## src/rtl/dma_priority_arbiter.sv

```systemverilog
// dma_priority_arbiter: DMA channel request resolver with grant lock.
// Define DMA_DREQ_SYNC_EN to add a 2-flop DREQ synchroniser.
module dma_priority_arbiter #(
  parameter int NUM_CH = 4,
  parameter int CH_W   = $clog2(NUM_CH)
) (
  input  logic              CLK,
  input  logic              RESET,
  input  logic [NUM_CH-1:0] DREQ,
  input  logic              dreqActiveLow,
  input  logic              controllerDisable,
  input  logic              rotatingPriority,
  input  logic [NUM_CH-1:0] maskReg,
  input  logic              writeRequest,
  input  logic [CH_W:0]     requestData,
  input  logic              grantAck,
  input  logic              channelDone,
  input  logic              tcReached,
  output logic              hrqReq,
  output logic              grantValid,
  output logic [CH_W-1:0]   grantChannel,
  output logic [NUM_CH-1:0] grantOneHot,
  output logic [NUM_CH-1:0] pendingStatus
);

  typedef enum logic [1:0] {
    IDLE,
    REQUEST,
    GRANTED
  } state_e;

  state_e            state_q, state_d;
  logic [NUM_CH-1:0] soft_req_q, soft_req_d;
  logic [CH_W-1:0]   prio_q, prio_d;
  logic              hrq_q, hrq_d;
  logic              gv_q, gv_d;
  logic [CH_W-1:0]   gch_q, gch_d;
  logic [NUM_CH-1:0] goh_q, goh_d;
  logic [NUM_CH-1:0] pend_q, pend_d;

  logic [NUM_CH-1:0] dreq_raw;
  logic [NUM_CH-1:0] eff_req;
  logic [CH_W-1:0]   prio_eff;
  logic [CH_W-1:0]   win;
  logic [CH_W-1:0]   idx;
  logic              win_found;

`ifdef DMA_DREQ_SYNC_EN
  logic [NUM_CH-1:0] sync1_q;
  logic [NUM_CH-1:0] sync2_q;

  // Two-flop DREQ synchroniser, reset to the inactive level
  always_ff @(posedge CLK) begin
    if (!RESET) begin
      sync1_q <= {NUM_CH{dreqActiveLow}};
      sync2_q <= {NUM_CH{dreqActiveLow}};
    end else begin
      sync1_q <= DREQ;
      sync2_q <= sync1_q;
    end
  end

  assign dreq_raw = sync2_q;
`else
  assign dreq_raw = DREQ;
`endif

  // Effective request: polarity-corrected DREQ or soft request, unmasked
  always_comb begin
    eff_req = ((dreq_raw ^ {NUM_CH{dreqActiveLow}})
              | soft_req_q) & ~maskReg;
    if (controllerDisable) begin
      eff_req = '0;
    end
  end

  assign prio_eff = rotatingPriority ? prio_q : '0;

  // Winner: first set request scanning upward from the priority pointer
  always_comb begin
    win       = '0;
    win_found = 1'b0;
    idx       = '0;
    for (int i = 0; i < NUM_CH; i++) begin
      idx = prio_eff + CH_W'(i);
      if (!win_found && eff_req[idx]) begin
        win       = idx;
        win_found = 1'b1;
      end
    end
  end

  // Next state, soft request, priority pointer and registered outputs
  always_comb begin
    state_d    = state_q;
    soft_req_d = soft_req_q;
    prio_d     = prio_q;
    gch_d      = gch_q;
    unique case (state_q)
      IDLE: begin
        if (win_found) begin
          state_d = REQUEST;
          gch_d   = win;
        end
      end
      REQUEST: begin
        if (!win_found) begin
          state_d = IDLE;
        end else begin
          gch_d = win;
          if (grantAck) begin
            state_d = GRANTED;
          end
        end
      end
      GRANTED: begin
        if (channelDone) begin
          state_d = IDLE;
          if (rotatingPriority) begin
            prio_d = gch_q + CH_W'(1);
          end
          if (tcReached) begin
            soft_req_d[gch_q] = 1'b0;
          end
        end
      end
      default: state_d = IDLE;
    endcase
    if (!rotatingPriority) begin
      prio_d = '0;
    end
    // A software write overrides a same-cycle TC clear
    if (writeRequest) begin
      soft_req_d[requestData[CH_W-1:0]] = requestData[CH_W];
    end
    hrq_d = (state_q != IDLE) && (state_d != IDLE);
    gv_d  = (state_d == GRANTED);
    goh_d = '0;
    if (gv_d) begin
      goh_d[gch_d] = 1'b1;
    end
    pend_d = eff_req;
  end

  // State and output registers with synchronous active-low reset
  always_ff @(posedge CLK) begin
    if (!RESET) begin
      state_q    <= IDLE;
      soft_req_q <= '0;
      prio_q     <= '0;
      hrq_q      <= 1'b0;
      gv_q       <= 1'b0;
      gch_q      <= '0;
      goh_q      <= '0;
      pend_q     <= '0;
    end else begin
      state_q    <= state_d;
      soft_req_q <= soft_req_d;
      prio_q     <= prio_d;
      hrq_q      <= hrq_d;
      gv_q       <= gv_d;
      gch_q      <= gch_d;
      goh_q      <= goh_d;
      pend_q     <= pend_d;
    end
  end

  assign hrqReq        = hrq_q;
  assign grantValid    = gv_q;
  assign grantChannel  = gch_q;
  assign grantOneHot   = goh_q;
  assign pendingStatus = pend_q;

endmodule

```

## config.mk

```make
export PLATFORM = ihp-sg13g2
export DESIGN_NAME = dma_priority_arbiter
export DESIGN_NICKNAME = d
export VERILOG_FILES = /design/src/rtl/dma_priority_arbiter.sv
export SDC_FILE = /design/constraint.sdc
export NUM_CORES = 1
export LEC_CHECK = 0
export BUFFER_PORTS_ARGS = -buffer_cell sg13g2_buf_2
export CAP_MARGIN = 25
export CORE_MARGIN = 24
export CORE_UTILIZATION = 48
export DETAILED_ROUTE_END_ITERATION = 7
export PLACE_DENSITY = 0.81
export SLEW_MARGIN = 25
export SYNTH_ARGS = -nofsm -noshare
export SYNTH_HDL_FRONTEND = slang
export SYNTH_SLANG_ARGS = --single-unit
```

## constraint.sdc

```tcl
create_clock -name CLK -period 1.2 [get_ports CLK]
set_input_delay 0.24 -clock CLK [delete_from_list [all_inputs] [get_ports CLK]]
set_output_delay 0.24 -clock CLK [all_outputs]
set_load 0.03 [all_outputs]
```

Yosys cells after proc, flatten, opt, wreduce, memory -nomap -nowiden
Index checks and enable logic that the tools add are counted.
- RAM bits: 0
- bits in latches: 0
- output and inout port bits: 12
- logic and storage cells: 84
- bits in read-only memories: 0
- memories kept: 0
- register bits after elaboration: 20
- input port bits: 20
- bitwise operators: 6
- add/subtract/negate cells: 4
- shifts and indexed selects: 0
- multiplexer cells: 36
- multiply operators: 0
- reductions and logical operators: 17
- equal/unequal tests: 3
- order comparisons: 10
- div/mod/pow operators: 0
- operator list (operator ; count):
    $mux W2 ; 11
    $lt A2 B3 Y1 const B ; 7
    $mux W4 ; 5
    $mux W1 ; 11
    $and A4 B4 Y4 ; 2
    $bmux W1 S2 ; 4
    $not A4 Y4 ; 2
    $logic_and A1 B1 Y1 ; 7
    $demux W1 S2 ; 3
    $ge A2 B1 Y1 const B ; 3
    $pmux W2 S3 ; 1
    $reduce_and A2 Y1 ; 3
    $add A2 B1 Y2 const B ; 2
    $add A2 B2 Y2 const B ; 2
    $bwmux W4 ; 1
    $eq A2 B2 Y1 const B ; 2
    $or A4 B4 Y4 ; 1
    $reduce_bool A2 Y1 ; 2
    $xor A4 B4 Y4 ; 1
    $logic_not A1 Y1 ; 3
    $eq A2 B1 Y1 const B ; 1
    $logic_not A2 Y1 ; 1
    $reduce_or A2 Y1 ; 1

Longest topological paths before layout
Gate-level depths: netlist (run 1).
- depth in word-level cells: 22
- depth in mapped cells: 8
- mapped depth without buffers: 8

Least setup slack after synthesis (run 1)
Ideal clock, no wire load.
- path kind: in2reg
- from: input DREQ[2]
- to: register goh_q[3] (netlist: grantOneHot[3])
- buffers on the path: 1
- setup slack: -0.033 ns
- setup time: 0.122 ns
- stages on the path: 8
- required time: 1.078 ns
- arrival: 1.111 ns
- cells stage by stage: xnor2_1 > a21o_1 > buf_4 > a221oi_1 > a21o_1 > a221oi_1 > o21ai_1 > nor2b_1
- longest elaborated chain between the ends: 22
- elaborated cells between the ends (all ways): 38
- classes of those cells: order compare: 2; eq/ne: 1; mux: 24; bitwise: 3; reduce/logical: 8
- RTL lines (element ; line ; source):
    start, declared ; 9 ; input logic [NUM_CH-1:0] DREQ,
    $xor A4 B4 Y4 * ; 70 ; eff_req = ((dreq_raw ^ {NUM_CH{dreqActiveLow}})
    $or A4 B4 Y4 * ; 71 ; | soft_req_q) & ~maskReg;
    $and A4 B4 Y4 * ; 71 ;
    $mux W4 * ; 72 ; if (controllerDisable) begin
    $bmux W1 S2 ; 86 ; if (!win_found && eff_req[idx]) begin
    $mux W1 (implied by the code) ; 86 ;
    $mux W1 ; 86 ;
    $logic_not A1 Y1 ; 86 ;
    (+6 left out) ; - ;
    $logic_and A1 B1 Y1 ; 86 ;
    $mux W2 / $mux W1 (equally long branches) ; 86 ;
    $mux W2 ; 101, 107 ;
    $mux W2 ; - ;
    $lt A2 B3 Y1 (implied by the code) / $ge A2 B1 Y1 (equally long branches) ; 140 ; goh_d[gch_d] = 1'b1;
    $logic_and A1 B1 Y1 (implied by the code) ; 140 ;
    $mux W1 (implied by the code) ; 140 ;
    $demux W1 S2 ; 140 ;
    end signal, assigned ; 163 ; goh_q <= goh_d;
    end, declared ; 38 ; logic [NUM_CH-1:0] goh_q, goh_d;
Every way passes the cells marked *; elsewhere a longest branch is shown, timed or not. The select of a mux whose other input is x is not followed.
A chain may end at the register's enable or synchronous reset.

Worst setup path after layout (run 1)
- from: input controllerDisable
- to: register goh_q[2] (netlist: grantOneHot[2])
- longest elaborated chain between the ends: 19
- elaborated cells between the ends (all ways): 35
- classes of those cells: order compare: 2; eq/ne: 1; mux: 24; reduce/logical: 8
- RTL lines (element ; line ; source):
    start, declared ; 11 ; input logic controllerDisable,
    $mux W4 * ; 72 ;
    $bmux W1 S2 ; 86 ;
    $mux W1 (implied by the code) ; 86 ;
    $mux W1 ; 86 ;
    $logic_not A1 Y1 ; 86 ;
    $logic_and A1 B1 Y1 ; 86 ;
    $mux W1 ; 86 ;
    $logic_not A1 Y1 ; 86 ;
    (+3 left out) ; - ;
    $logic_and A1 B1 Y1 ; 86 ;
    $mux W2 / $mux W1 (equally long branches) ; 86 ;
    $mux W2 ; 101, 107 ;
    $mux W2 ; - ;
    $lt A2 B3 Y1 (implied by the code) / $ge A2 B1 Y1 (equally long branches) ; 140 ;
    $logic_and A1 B1 Y1 (implied by the code) ; 140 ;
    $mux W1 (implied by the code) ; 140 ;
    $demux W1 S2 ; 140 ;
Marked as above.

==> impl_metrics.yaml, run 1 <==
sta:
  rsz0062_at_grt: "yes"
  finClkSkew_ps: 12.3
  finalMaxSlewViolations: 0
  fmax_mhz: 799
  timing.slew.headroom_pct: 92.0
  finalCritPeriodShare_pct: 104
  worstMarginPinSlew_ps: 201
  fin_crit_ps: 1250
  finalHoldViolCount: 0
  drv_fanout: 0
  fin_ws_ps: -51.1
  finalSetupViolations: 4
  worst_hold_slack_ps: 245
floorplanning:
  taps: 0
  row_count: 16
  fp.dieH_um: 114
  die_w_um: 114
  die-area_um2: 13000
  pin_count: 32
  core_um2: 3980
  start_util_pct: 52.4
final_layout:
  final_cell_mix: "39 x buf_2, 29 x buf_1, 19 x tiehi, 18 x nor2_1, 15 x dfrbpq_1"
  drive_above_1_share_pct: 25.2
  final_cells: 222
  num_antenna_cells: 0
  syn_to_final_growth_pct: 36.2
  nets: 243
  nFillCells: 203
  final_common_cell: "buf_2"
power:
  p_int_mw: 1.06
  ir_drop_mv: 4.83
  leakage_nw: 85.6
  power.density_nw_per_um2: 468
  p_seq_share_pct: 67.6
  switching_share_pct: 20.1
  power_switching_uw: 267
  clkPwrFrac_pct: 16.7
  p_comb_share_pct: 15.7
setup_path:
  required_ps: 1280
  cp_slowest_cell: "a21o_2"
  end_kind: "register"
  worstPathArrival_ps: 1330
  critPathMaxFanout: 7
  cp_common_cell: "a221oi_1"
  max_stage_delay_ps: 190
  cp-start-kind: "primary input"
  worstPathCellList: "buf_2 -> or2_1 -> a21o_2 -> a221oi_1 -> a21o_1 -> a221oi_1 -> o21ai_1 -> and2_1"
  worst-setup-path-type: "primary input to register"
clock_network:
  clk_pin_slew_ps: 50
  clkLatencyLatePin_ps: 200
  clock-sinks: 19
  cts_made_buffers: 5
  cts.htree.levels: 2
  cts_tree: "built"
  root_buffer: "buf_2"
  hold_buffers: 0
  clk_path_buf_depth: 2
global_route:
  grt_pass1_wl_um: 7710
  globalRouteOverflowTotal: 0
  grt_util_all_layers_pct: 5.54
  grt_max_degree: 9
  grt_pass1_vias: 1244
  antenna_found_initial: 0
logic_synthesis:
  synth.avg_cell_area_um2: 15.4
  ys_ff_latch: 19
  syn_area_um2: 2080
  synth.yosys.seq_area_share_pct: 44.7
  yosys_most_used_dff: "dfrbpq_1"
  yosys_warnings: 1
  synth_cells: 135
  synth.distinct_cells: 25
routing:
  routed-via-count: 1229
  via_per_inst: 5.54
  routedWlPerCell_um: 21.8
  antenna_left: 0
  initialDrtViolationCount: 143
  drcViolationCount: 0
  wl_um: 4830
  drtPass1Iterations: 4
place:
  routabilityCongestion: 0.509
  place_inst: 209
  io_buffers: 31
  dp_slack_ps: -295
  hpwl_um: 3920
min_path:
  min_path_type: "primary input to register"
job:
  drv_cap: 0
run_status:
  status: "finished, violations left"
  violations: "negative setup slack"
-- worst paths after layout --
check                         end         startpoint  slack [ps]  depth (start not counted)
hold reg to reg            hrqReq         state_q[0]         340                          2
setup / recovery   grantOneHot[2]  controllerDisable         -50                          8
setup reg to reg   grantOneHot[2]      soft_req_q[2]         -20                          7
hold / removal    grantChannel[1]              RESET         250                          2
-- logic make-up after synthesis --
kind of cell	count (synthesis)	share of synthesized area, %
compound gates	28	14.4
xor+xnor	6	4.18
buf+inv	10	3.05
flops	19	44.7
mux	5	4.36
other cells	1	0.348
simple gates	66	29.0
-- metrics by stage --
stage / total power, mW / area [um^2] / TNS [ps] / utilization [%]
CTS: 1.33 / 2770 / -25.4 / 69.7
finish: 1.33 / 2840 / -144 / 71.4
global route: 1.39 / 2840 / -690 / 71.4
detailed placement: 1.10 / 2670 / -1800 / 67.2
floorplan: 1.02 / 2210 / -70.8 / -
global placement: 1.10 / 2670 / -1410 / 67.2
-- layout make-up --
class                      instances  area (um^2)  share of cell area [%]
sequential                        19          938                    33.1
multi-input combinational        105         1120                    39.4
timing repair buffer              64          543                    19.1
clock buffer                       5         45.4                    1.60
clock inverter                     1         5.44                   0.192
inverter                           9         50.8                    1.79
tie                               19          138                    4.86
-- power groups by stage --
stage	Sequential, mW	Combinational, mW	Clock (mW)
CTS	0.896	0.200	0.229
floorplan	0.922	0.0985	0
global placement	0.910	0.186	0
global route	0.897	0.232	0.261
finish	0.897	0.209	0.222
detailed placement	0.911	0.192	0
-- per-layer routing --
metal | wire [um] | GRT usage [%] | vias up | part of all wire (%)
Metal4 | 366 | 0.408 | 0 | 7.6
Metal3 | 1950 | 8.06 | 67 | 40
Metal1 | - | - | 641 | -
Metal5 | 0 | 0 | - | 0
Metal2 | 2510 | 14.5 | 521 | 52
-- what timing repair did --
action,CTS,global route
gates cloned,0,0
endpoints found under the hold margin,0,0
setup endpoints to repair,6,7
setup buffers,2,5
resized for setup,9,7
pin swaps,14,6
-- registers in the layout (all words and copies together) (netlist names) --
register       count
state_q            2
pendingStatus      4
grantChannel       2
hrqReq             1
grantOneHot        4
prio_q             2
soft_req_q         4
-- worst max-delay path, delay by kind of cell --
kind	cells	cell delay [ps]
AO/OA/AOI/OAI	5	750
AND/OR/NAND/NOR	2	270
buffers and inverters	1	70
-- synthesized netlist by cell type (3+ instances only) --
cell type	instances	area (um^2)
nand3_1	8	72.6
nor4_1	4	43.5
xnor2_1	5	72.6
mux2_1	5	90.7
inv_1	9	49.0
nor2_1	18	131
and2_1	5	45.4
or2_1	9	81.6
nor3_1	3	27.2
o21ai_1	6	54.4
a221oi_1	3	43.5
dfrbpq_1	19	931
nor2b_1	4	36.3
a21oi_1	11	99.8
a21o_1	6	76.2
nand2_1	8	58.1
Note: power is estimated with default switching activity, not from simulation.
==> run 2, diff against run 1 <==
Settings changed: RECOVER_POWER set to 100.
==> impl_metrics.yaml, run 2 (synthesis gave the netlist of run 1 again) <==
routing:
  wl_metal4_um: 351
  metal2Wirelength_um: 2530
  via_per_inst: 5.61
  antenna_left: 0
  routedWlPerCell_um: 21.8
  routed-via-count: 1246
  initialDrtViolationCount: 136
  highest_layer: "Metal4"
  drtPass1Iterations: 4
  wl_um: 4830
  drcViolationCount: 0
  wl_metal3_um: 1960
floorplanning:
  fp.dieH_um: 114
  die-area_um2: 13000
  start_util_pct: 52.4
  row_count: 16
  die_w_um: 114
  taps: 0
  pin_count: 32
  core_um2: 3980
sta:
  worst_hold_slack_ps: 244
  fin_ws_ps: -43.8
  finalSetupViolations: 4
  rsz0062_at_grt: "yes"
  finalCritPeriodShare_pct: 104
  fin_crit_ps: 1240
  timing.slew.headroom_pct: 92.0
  drv_fanout: 0
  finalHoldViolCount: 0
  fmax_mhz: 804
  tns_ps: -122
  finalMaxSlewViolations: 0
  worstMarginPinSlew_ps: 201
  finClkSkew_ps: 12.1
setup_path:
  r2r_slack_ps: -20
  worstPathCellList: "buf_2 -> or2_1 -> a21o_2 -> a221oi_1 -> a21o_1 -> a221oi_1 -> o21ai_1 -> and2_1"
  required_ps: 1280
  worst-setup-path-type: "primary input to register"
  startpoint: "controllerDisable"
  cp_common_cell: "a221oi_1"
  worstPathArrival_ps: 1320
  cp_slowest_cell: "o21ai_1"
  critPathMaxFanout: 7
  reg2reg_depth: 7
  r2r-end: "grantOneHot[2]"
  r2r_start: "prio_q[0]"
  cp-start-kind: "primary input"
  max_stage_delay_ps: 190
  end_kind: "register"
place:
  routabilityCongestion: 0.509
  place_inst: 209
  dp_slack_ps: -295
  hpwl_um: 3920
  io_buffers: 31
clock_network:
  cts_made_buffers: 5
  clk_path_buf_depth: 2
  clk_pin_slew_ps: 50
  cts_tree: "built"
  cts.htree.levels: 2
  clkLatencyLatePin_ps: 200
  root_buffer: "buf_2"
  hold_buffers: 0
  clock-sinks: 19
job:
  drv_cap: 0
final_layout:
  nets: 243
  num_antenna_cells: 0
  final_cells: 222
  nFillCells: 203
  final_cell_mix: "39 x buf_2, 29 x buf_1, 19 x tiehi, 18 x nor2_1, 15 x dfrbpq_1"
  final_common_cell: "buf_2"
  drive_above_1_share_pct: 24.8
  syn_to_final_growth_pct: 36.0
global_route:
  grt_pass1_wl_um: 7710
  grt_max_degree: 9
  antenna_found_initial: 0
  grt_util_all_layers_pct: 5.54
  grt_pass1_vias: 1244
  globalRouteOverflowTotal: 0
run_status:
  violations: "negative setup slack"
  status: "finished, violations left"
min_path:
  worstHoldStart: "RESET"
  whs_endpoint: "grantChannel[1]"
  min_path_type: "primary input to register"
  min_delay_path_depth: 2
power:
  ir_drop_mv: 4.82
  power_switching_uw: 266
  power.density_nw_per_um2: 469
  clkPwrFrac_pct: 16.7
  p_seq_share_pct: 67.6
  switching_share_pct: 20.0
  p_int_mw: 1.06
  leakage_nw: 85.9
  p_comb_share_pct: 15.7
[run 2: worst max-delay path: cells and delay by family]
family	cells	cell delay [ps]
buffers and inverters	1	70
AOI/OAI and AO/OA	5	740
and+or+nand+nor	2	260
[run 2: per-stage QoR]
| stage | utilization [%] | power (mW) | instance area (um^2) |
|---|---|---|---|
| detailed placement | 67.2 | 1.10 | 2670 |
| global route | 71.2 | 1.39 | 2830 |
| floorplan | - | 1.02 | 2210 |
| finish | 71.2 | 1.33 | 2830 |
| global placement | 67.2 | 1.10 | 2670 |
| CTS | 69.7 | 1.33 | 2770 |
[run 2: worst max-delay path by stage]
stage	endpoint	slack, ps	depth (start not counted)
floorplan	grantOneHot[3]	-30	8
global placement	grantChannel[1]	-220	8
detailed placement	grantOneHot[3]	-290	9
CTS	grantOneHot[2]	-10	7
global route	grantOneHot[1]	-130	8
finish	grantOneHot[2]	-40	8
[run 2: per-layer routing]
| layer | track usage, % | vias up |
|---|---|---|
| Metal5 | 0 | - |
| Metal4 | 0.408 | 0 |
| Metal3 | 8.06 | 68 |
| Metal2 | 14.5 | 536 |
| Metal1 | - | 642 |
[run 2: power groups by stage]
stage	clock [mW]	sequential (mW)	combinational, mW
6_report	0.222	0.897	0.208
5_1_grt	0.261	0.897	0.231
4_1_cts	0.229	0.896	0.200
3_5_place_dp	0	0.911	0.192
3_3_place_gp	0	0.910	0.186
2_1_floorplan	0	0.922	0.0985
[run 2: timing repair]
item | 4_1_cts | 5_1_grt
gates resized for setup | 9 | 7
setup endpoints to repair | 6 | 7
pin swaps | 14 | 6
setup buffers | 2 | 5
[run 2: layout make-up]
class | count | area (um^2) | share of cell area, %
clock buffers | 5 | 45.4 | 1.60
repair buffers | 64 | 543 | 19.2
inverters | 9 | 50.8 | 1.79
clock inverters | 1 | 5.44 | 0.192
multi-input cells | 105 | 1110 | 39.3
flip-flops and latches | 19 | 938 | 33.1
tie cells | 19 | 138 | 4.87
==> run 3, diff against run 2 <==
Settings changed: TNS_END_PERCENT set to 10.
==> impl_metrics.yaml, run 3 (synthesis gave the netlist of run 1 again) <==
run_status:
  status: "finished, violations left"
  violations: "negative setup slack"
min_path:
  worstHoldStart: "channelDone"
  min_delay_path_depth: 4
  min_path_type: "primary input to register"
  whs_endpoint: "hrqReq"
global_route:
  antenna_found_initial: 0
  grt_util_all_layers_pct: 5.21
  grt_max_degree: 9
  globalRouteOverflowTotal: 0
  grt_pass1_wl_um: 7300
  grt_pass1_vias: 1197
clock_network:
  clk_path_buf_depth: 2
  cts_tree: "built"
  root_buffer: "buf_2"
  cts_made_buffers: 5
  cts.htree.levels: 2
  clk_pin_slew_ps: 60
  clkLatencyLatePin_ps: 190
  clock-sinks: 19
power:
  p_int_mw: 1.06
  power_switching_uw: 260
  leakage_nw: 84.3
  switching_share_pct: 19.8
  p_seq_share_pct: 67.9
  total_power_mw: 1.32
  p_comb_share_pct: 15.5
  clkPwrFrac_pct: 16.6
  ir_drop_mv: 10.2
  power.density_nw_per_um2: 473
final_layout:
  syn_to_final_growth_pct: 33.6
  num_antenna_cells: 0
  nets: 244
  final_common_cell: "buf_1"
  drive_above_1_share_pct: 15.7
  final_cell_mix: "45 x buf_1, 24 x buf_2, 19 x tiehi, 18 x nor2_1, 17 x dfrbpq_1"
  fin_area_um2: 2780
setup_path:
  reg2reg_depth: 9
  path_delay_family: "simple AND/OR/NAND/NOR gates"
  r2r-end: "grantChannel[0]"
  worst-setup-path-type: "primary input to register"
  required_ps: 1270
  end_kind: "register"
  cp_num_buf_inv: 3
  max_stage_delay_ps: 210
  cp-start-kind: "primary input"
  worstPathCellList: "buf_4 -> xnor2_1 -> a21o_1 -> buf_1 -> nand3_1 -> and4_1 -> nor4_2 -> buf_1 -> nor2_1 -> nor2_1"
  r2r_slack_ps: -100
  cp_slowest_cell: "nor4_2"
  r2r_start: "prio_q[1]"
  critPathMaxFanout: 4
  worstPathArrival_ps: 1370
floorplanning:
  core_um2: 3980
  taps: 0
  pin_count: 32
  start_util_pct: 52.4
  fp.dieH_um: 114
  row_count: 16
  die_w_um: 114
  die-area_um2: 13000
place:
  hpwl_um: 3850
  io_buffers: 31
  dp_slack_ps: -305
  place_area_um2: 2680
  routabilityCongestion: 0.505
routing:
  routed-via-count: 1207
  drcViolationCount: 0
  via_per_inst: 5.41
  initialDrtViolationCount: 102
  wl_um: 4660
  drtPass1Iterations: 4
  antenna_left: 0
  routedWlPerCell_um: 20.9
sta:
  timing.slew.headroom_pct: 91.6
  worstMarginPinSlew_ps: 211
  finalMaxSlewViolations: 0
  fin_crit_ps: 1300
  finalSetupViolations: 6
  fin_ws_ps: -102
  rsz0062_at_grt: "yes"
  finalCritPeriodShare_pct: 109
  finalHoldViolCount: 0
  fmax_mhz: 768
  finClkSkew_ps: 11.4
  drv_fanout: 0
job:
  drv_cap: 0
[run 3: cell count changes in the layout (fill, tap and decap cells not counted), sizes merged]
cell,before,now
buf,69,70
[run 3: area by class of cell]
class / count / area [um^2]
clock buffer: 5 / 45.4
clock inverter: 1 / 5.44
fill: 216 / 1190
inverter: 9 / 49.0
multi-input combinational: 105 / 1100
sequential: 19 / 934
tie: 19 / 138
timing repair buffer: 65 / 513
[run 3: tightest hold or removal path: cells and delay by family]
family	cells	cell delay, ps
simple gates	2	70
compound gates	1	50
buf+inv	1	60
[run 3: how the worst max path moves through the flow]
stage,cells past startpoint,from,end
2_1_floorplan,8,controllerDisable,grantOneHot[3]
3_3_place_gp,8,dreqActiveLow,grantOneHot[3]
3_5_place_dp,8,dreqActiveLow,grantOneHot[2]
4_1_cts,8,prio_q[1],grantOneHot[3]
5_1_grt,8,prio_q[0],grantOneHot[1]
6_report,10,dreqActiveLow,grantChannel[0]
[run 3: power by group through the flow]
stage | clock [mW] | sequential (mW) | combinational, mW
global placement | 0 | 0.909 | 0.189
detailed placement | 0 | 0.909 | 0.195
floorplan | 0 | 0.922 | 0.0986
finish | 0.219 | 0.895 | 0.204
CTS | 0.228 | 0.894 | 0.200
global route | 0.256 | 0.895 | 0.227
[run 3: per-layer routing]
layer | GRT usage [%] | vias up | routed length, um
Metal1 | - | 643 | -
Metal2 | 14.3 | 529 | 2740
Metal3 | 7.29 | 35 | 1690
Metal4 | 0.111 | 0 | 228
Metal5 | 0 | - | 0
[run 3: repair_timing]
item | 4_1_cts | 5_1_grt
setup buffers | 5 | 2
hold buffers | 0 | 0
setup endpoints to repair | 6 | 6
gates resized for setup | 4 | 4
cloned | 0 | 0
pin swaps | 11 | 4
[run 3: stage by stage]
| stage | setup TNS, ps | hold WS [ps] | instances | util, % |
|---|---|---|---|---|
| 2_1_floorplan | -77.7 | 282 | 153 | - |
| 6_report | -461 | 273 | 223 | 70.0 |
| 3_5_place_dp | -1840 | 297 | 210 | 67.4 |
| 4_1_cts | -237 | 235 | 221 | 70.1 |
| 3_3_place_gp | -1410 | 296 | 210 | 67.4 |
| 5_1_grt | -957 | 268 | 223 | 70.0 |
